## src/rtl/uart_cmd_pkg.sv

```systemverilog
// rtl/uart_cmd_pkg.sv - shared types and constants for the UART command line parser
package uart_cmd_pkg;

    typedef enum logic [1:0] {
        IDLE    = 2'd0,
        ARG     = 2'd1,
        DISCARD = 2'd2,
        HOLD    = 2'd3
    } state_t;

    localparam logic [1:0] ERR_NONE     = 2'd0;
    localparam logic [1:0] ERR_BAD_OP   = 2'd1;
    localparam logic [1:0] ERR_BAD_CHAR = 2'd2;
    localparam logic [1:0] ERR_OVERFLOW = 2'd3;

    localparam logic [7:0] CR = 8'h0D;
    localparam logic [7:0] LF = 8'h0A;
    localparam logic [7:0] SP = 8'h20;

    function automatic logic is_lower(input logic [7:0] c);
        return (c >= 8'h61) && (c <= 8'h7A);
    endfunction

endpackage

```

## src/rtl/hex_nibble_decode.sv

```systemverilog
// rtl/hex_nibble_decode.sv - ASCII hex character to 4-bit nibble decoder
module hex_nibble_decode (
    input  logic [7:0] i_char,
    output logic [3:0] o_nibble,
    output logic       o_is_hex
);

    always_comb begin
        o_nibble = 4'h0;
        o_is_hex = 1'b0;
        if (i_char >= 8'h30 && i_char <= 8'h39) begin
            o_nibble = i_char[3:0];
            o_is_hex = 1'b1;
        end else if ((i_char >= 8'h61 && i_char <= 8'h66) ||
                     (i_char >= 8'h41 && i_char <= 8'h46)) begin
            // 'a'/'A' have low nibble 1, so +9 maps them to 10
            o_nibble = i_char[3:0] + 4'd9;
            o_is_hex = 1'b1;
        end
    end

endmodule

```

## src/rtl/uart_cmd_parser.sv

```systemverilog
// rtl/uart_cmd_parser.sv - assembles "<op>[spaces]<hex>\r" lines into decoded commands
// Optional byte echo stream enabled by defining UART_CMD_ECHO_EN.
module uart_cmd_parser
    import uart_cmd_pkg::*;
#(
    parameter int DATA_BITS = 32,
    parameter int MAX_LINE  = 16
) (
    input  logic                 clk_48mhz,
    input  logic                 reset_n,
    input  logic [7:0]           uart_out_data,
    input  logic                 uart_out_valid,
    output logic                 uart_out_ready,
    output logic [7:0]           cmd_op,
    output logic [DATA_BITS-1:0] cmd_arg,
    output logic                 cmd_has_arg,
    output logic [1:0]           cmd_err,
    output logic                 cmd_valid,
    input  logic                 cmd_ready,
    output logic [7:0]           echo_data,
    output logic                 echo_valid,
    input  logic                 echo_ready
);

    localparam int MAX_DIGITS = DATA_BITS / 4;
    localparam int DW = $clog2(MAX_DIGITS + 1);
    localparam int LW = $clog2(MAX_LINE + 1);

    state_t                 r_state, w_state_nxt;
    logic [7:0]             r_op, w_op_nxt;
    logic [DATA_BITS-1:0]   r_arg, w_arg_nxt;
    logic                   r_has_arg, w_has_arg_nxt;
    logic [1:0]             r_err, w_err_nxt;
    logic [DW-1:0]          r_digits, w_digits_nxt;
    logic [LW-1:0]          r_len, w_len_nxt;
    logic                   r_ready, w_ready_nxt;
    logic                   w_accept;
    logic                   w_echo_room;
    logic                   w_fault;
    logic [1:0]             w_fault_code;
    logic [3:0]             w_nibble;
    logic                   w_is_hex;

    hex_nibble_decode u_hex (
        .i_char   (uart_out_data),
        .o_nibble (w_nibble),
        .o_is_hex (w_is_hex)
    );

`ifdef UART_CMD_ECHO_EN
    logic       r_echo_valid;
    logic [7:0] r_echo_data;

    assign w_echo_room = !r_echo_valid || echo_ready;

    always_ff @(posedge clk_48mhz or negedge reset_n) begin
        if (!reset_n) begin
            r_echo_valid <= 1'b0;
            r_echo_data  <= 8'h00;
        end else if (w_accept) begin
            r_echo_valid <= 1'b1;
            r_echo_data  <= uart_out_data;
        end else if (echo_ready) begin
            r_echo_valid <= 1'b0;
        end
    end

    assign echo_valid = r_echo_valid;
    assign echo_data  = r_echo_data;
`else
    logic w_unused_echo_ready;
    assign w_unused_echo_ready = echo_ready;
    assign w_echo_room = 1'b1;
    assign echo_valid  = 1'b0;
    assign echo_data   = 8'h00;
`endif

    assign uart_out_ready = r_ready && w_echo_room;
    assign w_accept       = uart_out_valid && uart_out_ready;

    always_comb begin
        w_state_nxt   = r_state;
        w_op_nxt      = r_op;
        w_arg_nxt     = r_arg;
        w_has_arg_nxt = r_has_arg;
        w_err_nxt     = r_err;
        w_digits_nxt  = r_digits;
        w_len_nxt     = r_len;
        w_fault       = 1'b0;
        w_fault_code  = ERR_NONE;

        case (r_state)
            IDLE: begin
                if (w_accept && uart_out_data != LF && uart_out_data != CR) begin
                    if (is_lower(uart_out_data)) begin
                        w_op_nxt      = uart_out_data;
                        w_arg_nxt     = '0;
                        w_has_arg_nxt = 1'b0;
                        w_digits_nxt  = '0;
                        w_len_nxt     = LW'(1);
                        w_err_nxt     = ERR_NONE;
                        w_state_nxt   = ARG;
                    end else begin
                        w_op_nxt     = 8'h00;
                        w_fault      = 1'b1;
                        w_fault_code = ERR_BAD_OP;
                    end
                end
            end
            ARG: begin
                if (w_accept && uart_out_data != LF) begin
                    if (uart_out_data == CR) begin
                        w_state_nxt = HOLD;
                    end else if (r_len == LW'(MAX_LINE)) begin
                        // Line length is judged before the character itself
                        w_fault      = 1'b1;
                        w_fault_code = ERR_OVERFLOW;
                    end else begin
                        w_len_nxt = r_len + 1'b1;
                        if (uart_out_data == SP) begin
                            if (r_digits != '0) begin
                                w_fault      = 1'b1;
                                w_fault_code = ERR_BAD_CHAR;
                            end
                        end else if (w_is_hex) begin
                            if (r_digits == DW'(MAX_DIGITS)) begin
                                w_fault      = 1'b1;
                                w_fault_code = ERR_OVERFLOW;
                            end else begin
                                w_arg_nxt     = {r_arg[DATA_BITS-5:0], w_nibble};
                                w_digits_nxt  = r_digits + 1'b1;
                                w_has_arg_nxt = 1'b1;
                            end
                        end else begin
                            w_fault      = 1'b1;
                            w_fault_code = ERR_BAD_CHAR;
                        end
                    end
                end
            end
            DISCARD: begin
                if (w_accept && uart_out_data == CR) begin
                    w_state_nxt = HOLD;
                end
            end
            HOLD: begin
                if (cmd_ready) begin
                    w_state_nxt = IDLE;
                end
            end
            default: w_state_nxt = IDLE;
        endcase

        if (w_fault) begin
            w_err_nxt     = w_fault_code;
            w_arg_nxt     = '0;
            w_has_arg_nxt = 1'b0;
            w_state_nxt   = DISCARD;
        end

        w_ready_nxt = (w_state_nxt != HOLD);
    end

    always_ff @(posedge clk_48mhz or negedge reset_n) begin
        if (!reset_n) begin
            r_state <= IDLE;
        end else begin
            r_state <= w_state_nxt;
        end
    end

    always_ff @(posedge clk_48mhz or negedge reset_n) begin
        if (!reset_n) begin
            r_op      <= 8'h00;
            r_arg     <= '0;
            r_has_arg <= 1'b0;
            r_err     <= ERR_NONE;
            r_digits  <= '0;
            r_len     <= '0;
            r_ready   <= 1'b0;
        end else begin
            r_op      <= w_op_nxt;
            r_arg     <= w_arg_nxt;
            r_has_arg <= w_has_arg_nxt;
            r_err     <= w_err_nxt;
            r_digits  <= w_digits_nxt;
            r_len     <= w_len_nxt;
            r_ready   <= w_ready_nxt;
        end
    end

    assign cmd_op      = r_op;
    assign cmd_arg     = r_arg;
    assign cmd_has_arg = r_has_arg;
    assign cmd_err     = r_err;
    assign cmd_valid   = (r_state == HOLD);

endmodule

```

## config.mk

```make
export PLATFORM = ihp-sg13g2
export DESIGN_NAME = uart_cmd_parser
export DESIGN_NICKNAME = d
export VERILOG_FILES = /design/src/rtl/uart_cmd_pkg.sv /design/src/rtl/hex_nibble_decode.sv /design/src/rtl/uart_cmd_parser.sv
export SDC_FILE = /design/constraint.sdc
export NUM_CORES = 1
export LEC_CHECK = 0
export BUFFER_PORTS_ARGS = -buffer_cell sg13g2_buf_2
export CAP_MARGIN = 30
export CELL_PAD_IN_SITES_DETAIL_PLACEMENT = 0
export CELL_PAD_IN_SITES_GLOBAL_PLACEMENT = 1
export CORE_MARGIN = 35
export CORE_UTILIZATION = 39
export DETAILED_ROUTE_END_ITERATION = 7
export GPL_TIMING_DRIVEN = 0
export PLACE_DENSITY_LB_ADDON = 0.12
export SLEW_MARGIN = 10
export SYNTH_ARGS = -nofsm -noshare
export SYNTH_HDL_FRONTEND = slang
export SYNTH_SLANG_ARGS = --single-unit
```

## constraint.sdc

```tcl
create_clock -name clk_48mhz -period 1.3 [get_ports clk_48mhz]
set_input_delay 0.26 -clock clk_48mhz [delete_from_list [all_inputs] [get_ports clk_48mhz]]
set_output_delay 0.26 -clock clk_48mhz [all_outputs]
set_load 0.005 [all_outputs]
```

==> results of run 1 <==
## timing repair
action                                  CTS  global route
resized for setup                        34            27
endpoints found under the setup margin   49            47
setup buffers                            20            31
pin swaps                                13            31
## placed cells by master, fill, tap and decap left out, types with 9 or more instances in the layout
cell and instances:
buf_1 60, buf_2 60, dfrbpq_1 47, inv_1 34, a22oi_1 26, and2_1 20, nand2_1 16, o21ai_1 15
buf_8 12, buf_4 12, nor2_1 10, tielo 10, nand4_1 9, mux2_1 9
## cell usage after synthesis (all sizes together)
cell type   n  area share (%)
dfrbpq     53              53
inv        33             3.7
a22oi      26             5.8
buf        24             6.3
and2       21             3.9
nand2      19             2.8
o21ai      15             2.8
nor2       14             2.2
a21oi       9             1.8
mux2        9             3.3
nand4       9             2.0
a21o        7             1.8
nand2b      7             1.3
nor3        5            0.93
a221oi      4             1.2
and3        4             1.0
nand3       4            0.74
nor2b       4            0.74
nor4        3            0.89
or2         3            0.56
and4        2            0.67
or4         2            0.59
xnor2       2            0.59
xor2        2            0.59
nand3b      1            0.26
or3         1            0.30
tielo       1            0.15
## flip-flops by register name (all words and copies together), names as in the netlist
register / flops
cmd_arg: 32
cmd_err: 2
cmd_has_arg: 1
cmd_op: 6
r_digits: 4
r_len: 5
r_ready: 1
r_state: 2
## worst paths after layout
check                                      start          end  cells past startpoint
worst max-delay path            uart_out_data[2]  cmd_arg[27]                     12
worst min-delay path            uart_out_data[3]    cmd_op[3]                      3
worst max register to register       r_digits[0]  cmd_arg[27]                      9
worst min register to register         cmd_op[0]    cmd_op[0]                      2
max in group asynchronous                reset_n  cmd_arg[26]                      4
min in group asynchronous                reset_n     r_len[4]                      2
## power groups by stage
stage / logic (mW) / registers (mW) / clock network [mW]
after global routing: 0.725 / 2.44 / 0.702
after CTS: 0.575 / 2.43 / 0.650
after global placement: 0.489 / 2.46 / 0
after floorplan: 0.296 / 2.45 / 0
after detailed placement: 0.511 / 2.46 / 0
final: 0.659 / 2.44 / 0.631
## logic make-up (layout without fill, tap and decap cells)
logic type	count (synthesis)	count (layout)	synth area share, %
other	1	10	0.1485
flip-flops	53	53	53.11
buffers and inverters	57	187	9.983
AND/OR/NAND/NOR	99	99	18.89
XOR/XNOR	4	4	1.188
multiplexers	9	9	3.340
AO/OA/AOI/OAI	61	61	13.34
## worst max-delay path: cells and delay by family
kind | cells | cell delay (ns)
AO/OA/AOI/OAI | 1 | 0.22
buffers and inverters | 6 | 0.45
multiplexers | 1 | 0.15
AND/OR/NAND/NOR | 4 | 0.40
## routing by layer
metal	global-route usage (%)	wire length (µm)	vias to the layer above
Metal1	-	-	1276
Metal3	8.318	5752	56
Metal4	0	330	0
Metal2	11.12	6174	1110
Metal5	0	0	-
## cell type report
class	instances	area, µm²	share of cell area (%)
buffer	23	404.6	6.224
clock buffer	9	130.6	2.009
clock inverter	3	16.33	0.2512
inverter	33	186.9	2.875
multi-input combinational	173	1863	28.66
sequential	53	2607	40.11
tie	10	72.58	1.116
timing repair buffer	119	1219	18.76
## per-stage QoR
step / setup WS (ns) / TNS (ns) / area [µm²] / total power, mW / std cells
3_3_place_gp: -0.3283 / -12.36 / 5519 / 2.946 / 345
4_1_cts: 0.0008933 / 0 / 6093 / 3.656 / 395
2_1_floorplan: -0.03524 / -0.8800 / 5048 / 2.745 / 293
6_report: -0.06401 / -0.5369 / 6501 / 3.727 / 423
5_1_grt: -0.09999 / -1.165 / 6501 / 3.872 / 423
3_5_place_dp: -0.6775 / -25.43 / 5650 / 2.970 / 363
==> out/qor.csv, run 1 <==
metric,value,unit
die width,182.0,µm
Initial Util,41.31,%
worst path cell trace,buf_16 > buf_16 > or3_2 > nand4_1 > a221oi_1 > buf_1 > and2_1 > buf_8 > buf_16 > buf_16 > mux2_1 > and2_1,
latest clock arrival within the worst-skew pair,0.24,ns
CP dominant cell by count,buf_16,
CP max stage cell,a221oi_1,
RSZ-0062 raised after global routing,true,
Clk network pwr share,16.9,%
worst vdd ir,20.06,mV
largest net degree at the start of global routing,9,
grt ovf,0,
Total GRT Usage,4.795,%
synthesis-to-finish area growth,32.95,%
post-synthesis cell count,284,
status,"finished, violations left",
hold-fix buffers at CTS,0,
Finished Core Util,54.92,%
Post-DP HPWL,9.129,mm
# clock sinks,53,
Final Slew Violations,0,
GPL Wtd Cong,0.5165,
Tmin final,1.364,ns
Avg Inst Size Synth,17.22,µm²
CP peak stage delay,0.22,ns
CTS tree,done,
failing checks,setup timing,
worst hold slack,0.2273,ns
vias per cell,5.773,
share of cells above drive strength 1,28.13,%
worst slew pin tran,0.2955,ns
drt first pass iters,5,
Site Rows,28,
final setup fails,11,
Die Area,33110,µm²
Inserted Clock Buffers,9,
Synth warnings,1,
via count,2442,
Top Ports,67,
max_cap viols,0,
Antenna Violating Nets Remaining,0,
"Seq/Total Area, Yosys",53.11,%
Switching Fraction,20.35,%
fin crit share,104.9,%
Leak Pwr,373.9,nW
initial antenna violation count,0,
Worst slew margin,88.21,%
DR iter-0 viols,81,
clock-pin slew on the worst setup and hold paths,0.06,ns
IO buf count,52,
hold crit path type,primary input to flip-flop,
Reg power frac,65.4,%
WS Path Type,primary input to flip-flop,
Pint,2.968,mW
crit end category,flip-flop,
wire length of the first global-routing pass,17.92,mm
Worst Setup Start Kind,primary input,
Power Density,573.2,nW/µm²
area of the core,11840,µm²
max-fanout violation count,0,
routed wire length,12.26,mm
DR WL/cell,28.98,µm
#FFs+latches synth,53,
die height,182.0,µm
vias in the first global route,2458,
fill count,684,
Well Taps,0,
Comb power frac,17.7,%
Cell variety after synth,34,
ant diodes,0,
clock skew,0.008817,ns
Root Buffer,buf_4,
FF-to-FF setup slack,0.03,ns
Final nets,435,
Switch Pwr,0.7582,mW
setup slack after layout,-0.06401,ns
worst endpoint required time,1.43,ns
Mapped Area,4890,µm²
crit path DAT,1.49,ns
final hold vios,0,
Crit Path Max Fanout,8,
Post-route DRC,0,
clk buf depth,2,
Max Freq,733.1,MHz
H-tree depth,3,
Note: power is estimated with default switching activity, not from simulation.
==> inputs of run 2 (changes only) <==
--- a/config.mk
+++ b/config.mk
@@ -10,7 +10,7 @@
 export CELL_PAD_IN_SITES_DETAIL_PLACEMENT = 0
 export CELL_PAD_IN_SITES_GLOBAL_PLACEMENT = 1
 export CORE_MARGIN = 35
-export CORE_UTILIZATION = 39
+export CORE_UTILIZATION = 46
 export DETAILED_ROUTE_END_ITERATION = 7
 export GPL_TIMING_DRIVEN = 0
 export PLACE_DENSITY_LB_ADDON = 0.12
==> constraint.sdc (replaced) <==
create_clock -name clk_48mhz -period 1.6 [get_ports clk_48mhz]
set_input_delay 0.32 -clock clk_48mhz [delete_from_list [all_inputs] [get_ports clk_48mhz]]
set_output_delay 0.32 -clock clk_48mhz [all_outputs]
set_load 0.005 [all_outputs]
==> run 2 against run 1 <==
The run now ends clean. Hold slack improved by 0.061 ns. Die area fell by 9.5%. Sequential power decreased by 19%. Clock power down 21%. Via count is 7.8% lower. Setup slack improved by 0.13 ns. Sequential share of layout area is 4.7 points higher. Final cell count is 9.5% lower. Non-clock buffer count down 40. Highest routed layer unchanged.
==> out/qor.csv, run 2 (synthesis results as in run 1) <==
metric,value,unit,change
Die Area,29960,µm²,-9.5%
hold crit path type,flip-flop to flip-flop,,
final hold vios,0,,unchanged
pre-CTS WS,-0.3842,ns,+0.2933 ns
"leading cell type in the layout, fill and taps excluded",buf_2,,
ant diodes,0,,unchanged
Largest register FFs,32,,unchanged
Initial Util,48.44,%,+7.1 points
Total GRT Usage,5.090,%,+0.30 points
worst vdd ir,8.481,mV,-58%
Worst slew margin,86.17,%,-2.0 points
die height,173.1,µm,-4.9%
Worst Hold Path Cells,2,,-1
initial antenna violation count,0,,unchanged
die width,173.1,µm,-4.9%
WS Path Type,primary input to flip-flop,,
Power Density,498.0,nW/µm²,-13%
worst slew pin tran,0.3467,ns,+0.05118 ns
R2R depth,7,,-2
final setup fails,0,,-11
max-fanout violation count,0,,unchanged
area of the core,10100,µm²,-15%
Final nets,395,,-9.2%
routed wire length,11.43,mm,-6.7%
Root Buffer,buf_4,,
GPL Wtd Cong,0.5140,,-0.48%
Leak Pwr,295.3,nW,-21%
placed cell areas,5565,µm²,-1.5%
share of cells above drive strength 1,23.50,%,-4.6 points
grt ovf,0,,unchanged
clock skew,0.005397,ns,-0.003420 ns
RSZ-0062 raised after global routing,false,,
vias per cell,5.880,,+1.9%
FF-to-FF setup slack,0.14,ns,+0.11 ns
RR Endpoint,cmd_arg[1],,
fin crit share,95.63,%,
Post-route DRC,0,,unchanged
Finished Core Util,57.42,%,+2.5 points
H-tree depth,3,,unchanged
R2R Path Start,r_digits[0],,
"commonest non-fill, non-tap cells in the layout","buf_2, dfrbpq_1, inv_1, buf_1, a22oi_1",,
DR iter-0 viols,100,,+23%
Well Taps,0,,unchanged
Site Rows,26,,-7.1%
worst endpoint required time,1.72,ns,+0.29 ns
# clock sinks,53,,unchanged
Pwr Total,2.887,mW,-23%
via count,2252,,-7.8%
Worst Setup Start Kind,primary input,,
wire length of the first global-routing pass,17.19,mm,-4.1%
CTS tree,done,,
worst hold slack,0.2882,ns,+0.06094 ns
vias in the first global route,2370,,-3.6%
synthesis-to-finish area growth,18.55,%,
clock-pin slew on the worst setup and hold paths,0.05,ns,about the same
clk buf depth,2,,unchanged
Top Ports,67,,unchanged
IO buf count,52,,unchanged
Max Freq,653.6,MHz,
Final Slew Violations,0,,unchanged
worst hold path startpoint,cmd_op[0],,
drt first pass iters,4,,-1
latest clock arrival within the worst-skew pair,0.23,ns,about the same
DR WL/cell,29.85,µm,+3.0%
status,finished clean,,
Antenna Violating Nets Remaining,0,,unchanged
crit path DAT,1.65,ns,+0.16 ns
crit end category,flip-flop,,
Post-DP HPWL,9.168,mm,+0.42%
fin area,5797,µm²,-11%
Worst Hold Path EP,cmd_op[0],,
max_cap viols,0,,unchanged
Inserted Clock Buffers,9,,unchanged
Crit Path Max Fanout,8,,unchanged
setup slack after layout,0.06999,ns,+0.1340 ns
Tmin final,1.530,ns,
largest net degree at the start of global routing,9,,unchanged
-- run 2: changes by cell type in the layout (fill, tap and decap cells not counted), sizes merged --
cell | previous run | this run
buf | 151 | 111
-- run 2: area by class of cell --
cell class / instances / area, µm²
flip-flops and latches: 53 / 2596
plain buffers: 24 / 308.4
fillers: 579 / 4298
inverters: 33 / 179.6
clock inverters: 3 / 16.33
tie cells: 10 / 72.58
repair buffers: 78 / 675.0
clock buffers: 9 / 130.6
multi-input cells: 173 / 1818
-- run 2: timing repair --
item,4_1_cts,5_1_grt
pin swaps,3,5
hold buffers,0,0
endpoints found under the setup margin,26,31
gates resized for setup,4,7
setup buffers,4,3
hold endpoints to repair,0,0
-- run 2: worst max path at each step --
| stage | start | endpoint | slack [ns] | cells past startpoint |
|---|---|---|---|---|
| 6_report | uart_out_data[2] | cmd_arg[17] | 0.07 | 10 |
| 5_1_grt | uart_out_data[1] | cmd_arg[27] | 0.03 | 11 |
| 4_1_cts | uart_out_data[2] | cmd_arg[6] | 0.03 | 10 |
| 3_5_place_dp | uart_out_data[2] | cmd_arg[27] | -0.38 | 11 |
| 3_3_place_gp | uart_out_data[3] | cmd_arg[18] | -0.08 | 8 |
| 2_1_floorplan | uart_out_data[2] | cmd_arg[23] | 0.15 | 9 |
-- run 2: per-stage QoR --
step	setup TNS, ns	instances
2_1_floorplan	0	293
3_3_place_gp	-1.112	345
3_5_place_dp	-10.30	364
4_1_cts	0	380
5_1_grt	0	383
6_report	0	383
-- run 2: routing by layer --
metal | GRT usage [%] | vias to the layer above | wire (µm)
Metal5 | 0 | - | 0
Metal4 | 0 | 0 | 144
Metal3 | 8.630 | 31 | 5371
Metal2 | 12.07 | 1025 | 5917
Metal1 | - | 1196 | -
-- run 2: power breakdown --
part           total (mW)  internal, mW  switching (mW)
sequential           1.98          1.92          0.0539
clock               0.500         0.213           0.286
combinational       0.411         0.174           0.238
-- run 2: worst max-delay path, stage by stage --
cell and delay, ns:
buf_8 0.06, buf_2 0.11, nor3_2 0.13, nand4_1 0.22, or4_1 0.22, a21oi_2 0.10
a21o_1 0.16, buf_2 0.10, buf_2 0.12, and2_1 0.11
==> inputs of run 3 (changes only) <==
--- a/config.mk
+++ b/config.mk
@@ -11,10 +11,12 @@
 export CELL_PAD_IN_SITES_GLOBAL_PLACEMENT = 1
 export CORE_MARGIN = 35
 export CORE_UTILIZATION = 46
+export CTS_CLUSTER_SIZE = 4
 export DETAILED_ROUTE_END_ITERATION = 7
 export GPL_TIMING_DRIVEN = 0
 export PLACE_DENSITY_LB_ADDON = 0.12
 export SLEW_MARGIN = 10
 export SYNTH_ARGS = -nofsm -noshare
 export SYNTH_HDL_FRONTEND = slang
+export SYNTH_HIERARCHICAL = 1
 export SYNTH_SLANG_ARGS = --single-unit
==> run 3 against run 2 <==
Critical path depth up 3. Synthesized area up 2.5%. Clock power up 1%. Critical path type unchanged.
==> out/qor.csv, run 3 <==
metric,value,unit,change
Inserted Clock Buffers,9,,unchanged
Worst slew margin,88.47,%,+2.3 points
Most used DFF post-synth,dfrbpq_1,,
dpl cells,412,,+13%
max-fanout violation count,0,,unchanged
Post-synth top cells,"o21ai_1, dfrbpq_1, inv_1",,
max_cap viols,0,,unchanged
post-synthesis cell count,323,,+14%
routed wire length,11.14,mm,-2.6%
DR WL/cell,24.97,µm,-16%
Power Density,535.5,nW/µm²,+7.5%
worst hold slack,0.2830,ns,-0.005246 ns
Die Area,30410,µm²,+1.5%
Yosys top cell area share,51.79,%,-1.3 points
Clk network pwr share,14.8,%,-2.5 points
final hold vios,0,,unchanged
final setup fails,0,,unchanged
wire length of the first global-routing pass,16.83,mm,-2.1%
"leading cell type in the layout, fill and taps excluded",buf_2,,
vias in the first global route,2504,,+5.7%
Cell variety after synth,31,,-8.8%
Worst Setup Start Kind,primary input,,
hold crit path type,flip-flop to flip-flop,,
Tmin final,1.572,ns,+0.04210 ns
grt ovf,0,,unchanged
Leak Pwr,278.3,nW,-5.8%
worst endpoint required time,1.71,ns,about the same
Post-DP HPWL,8.662,mm,-5.5%
Final Slew Violations,0,,unchanged
die height,174.4,µm,+0.75%
Comb power frac,23.2,%,+9.0 points
via count,2433,,+8.0%
Pint,2.639,mW,+14%
worst vdd ir,4.461,mV,-47%
hold-fix buffers at CTS,0,,unchanged
synthesis-to-finish area growth,27.98,%,
#FFs+latches synth,53,,unchanged
largest net degree at the start of global routing,9,,unchanged
share of cells above drive strength 1,22.42,%,-1.1 points
fin crit share,98.26,%,+2.6 points
clock skew,0.005802,ns,+0.0004045 ns
Synth warnings,4,,+3
Root Buffer,buf_4,,
Mapped Area,5013,µm²,+2.5%
"Seq/Total Area, Yosys",51.79,%,-1.3 points
IO buf count,55,,+5.8%
initial antenna violation count,0,,unchanged
Finished Core Util,62.67,%,+5.3 points
# clock sinks,53,,unchanged
GPL Wtd Cong,0.5312,,+3.3%
H-tree depth,3,,unchanged
latest clock arrival within the worst-skew pair,0.24,ns,about the same
worst slew pin tran,0.2891,ns,-0.05763 ns
"commonest non-fill, non-tap cells in the layout","buf_2, o21ai_1, dfrbpq_1, inv_1, nand2_1",,
die width,174.4,µm,+0.75%
DR iter-0 viols,112,,+12%
Reg power frac,62.1,%,-6.3 points
Top Ports,67,,unchanged
Largest register FFs,32,,unchanged
CTS tree,done,,
area of the core,10240,µm²,+1.4%
Antenna Violating Nets Remaining,0,,unchanged
Max Freq,636.1,MHz,-2.7%
status,finished clean,,
Switch Pwr,0.7964,mW,+38%
Initial Util,48.97,%,+0.54 points
ant diodes,0,,unchanged
crit path DAT,1.68,ns,+0.03 ns
Avg Inst Size Synth,15.52,µm²,-9.9%
Final nets,458,,+16%
drt first pass iters,4,,unchanged
Site Rows,26,,unchanged
clk buf depth,2,,unchanged
top cell type by total area after synthesis,dfrbpq_1,,
"top cells by area, synth","dfrbpq_1, o21ai_1, nand2_1",,
clock-pin slew on the worst setup and hold paths,0.05,ns,about the same
most frequent cell after synthesis,o21ai_1,,
"Cell Count, Final, Fillers Out",446,,+16%
RSZ-0062 raised after global routing,true,,
fill count,556,,-4.0%
Total GRT Usage,4.841,%,-0.25 points
Well Taps,0,,unchanged
crit end category,flip-flop,,
Switching Fraction,23.18,%,+3.2 points
WS Path Type,primary input to flip-flop,,
vias per cell,5.455,,-7.2%
Crit Path Max Fanout,8,,unchanged
Post-route DRC,0,,unchanged
[run 3: kinds of logic after synthesis]
kind of cell / count (synthesis) / share of synthesized area [%]
AO/OA/AOI/OAI: 84 / 16.25
XOR/XNOR: 1 / 0.2896
buffers and inverters: 71 / 11.62
flip-flops: 53 / 51.79
multiplexers: 2 / 0.7239
other: 1 / 0.1448
AND/OR/NAND/NOR: 111 / 19.18
[run 3: what timing repair did]
| item | CTS | global route |
|---|---|---|
| resized for setup | 17 | 24 |
| setup buffers | 6 | 17 |
| endpoints found under the setup margin | 44 | 35 |
| hold endpoints to repair | 0 | 0 |
| pin swaps | 4 | 7 |
[run 3: power groups by stage]
stage               logic (mW)  clock network [mW]  registers [mW]
finish                   0.797               0.507            2.13
global route             0.901               0.564            2.15
CTS                      0.756               0.525            2.13
detailed placement       0.744                   0            2.16
global placement         0.689                   0            2.17
floorplan                0.435                   0            2.15
[run 3: per-layer routing]
layer	part of all wire [%]	vias to the layer above	global-route usage, %	wire length, µm
Metal4	1.4	0	0	159
Metal3	44	36	7.763	4882
Metal1	-	1331	-	-
Metal5	0	-	0	0
Metal2	55	1066	12.00	6096
[run 3: layout make-up]
cell class / count / area [µm²] / area share, %
inverters: 49 / 274.0 / 4.270
multi-input cells: 198 / 1834 / 28.59
clock buffers: 9 / 130.6 / 2.036
flip-flops and latches: 53 / 2596 / 40.47
clock inverters: 3 / 16.33 / 0.2545
plain buffers: 22 / 375.6 / 5.854
tie cells: 10 / 72.58 / 1.131
repair buffers: 102 / 1116 / 17.39
[run 3: through the flow]
step / setup WS, ns / area, µm² / total power [mW] / setup TNS [ns]
2_1_floorplan: 0.04030 / 5079 / 2.584 / 0
3_3_place_gp: -0.2628 / 5577 / 2.857 / -8.404
3_5_place_dp: -0.6293 / 5759 / 2.899 / -22.83
4_1_cts: 0.005605 / 6017 / 3.414 / 0
5_1_grt: -0.05290 / 6416 / 3.614 / -0.7814
6_report: 0.02789 / 6416 / 3.436 / 0
[run 3: worst paths after layout]
path                                        from          end  slack (ns)  cells after the start
worst max register to register          r_len[2]  cmd_arg[18]        0.17                      8
worst min-delay path                 cmd_arg[28]  cmd_arg[28]        0.28                      2
max in group asynchronous                reset_n  cmd_arg[22]        0.61                      4
min in group asynchronous                reset_n   r_state[1]        0.40                      2
worst min register to register       cmd_arg[28]  cmd_arg[28]        0.28                      2
worst max-delay path            uart_out_data[6]  cmd_arg[18]        0.03                     13
[run 3: worst max-delay path, stage by stage]
cell     delay (ns)
buf_2          0.10
inv_4          0.04
nor4_2         0.15
buf_2          0.12
a22oi_1        0.06
inv_1          0.09
mux2_1         0.12
and3_1         0.13
nand4_1        0.16
buf_8          0.15
buf_16         0.08
buf_16         0.07
o21ai_1        0.09
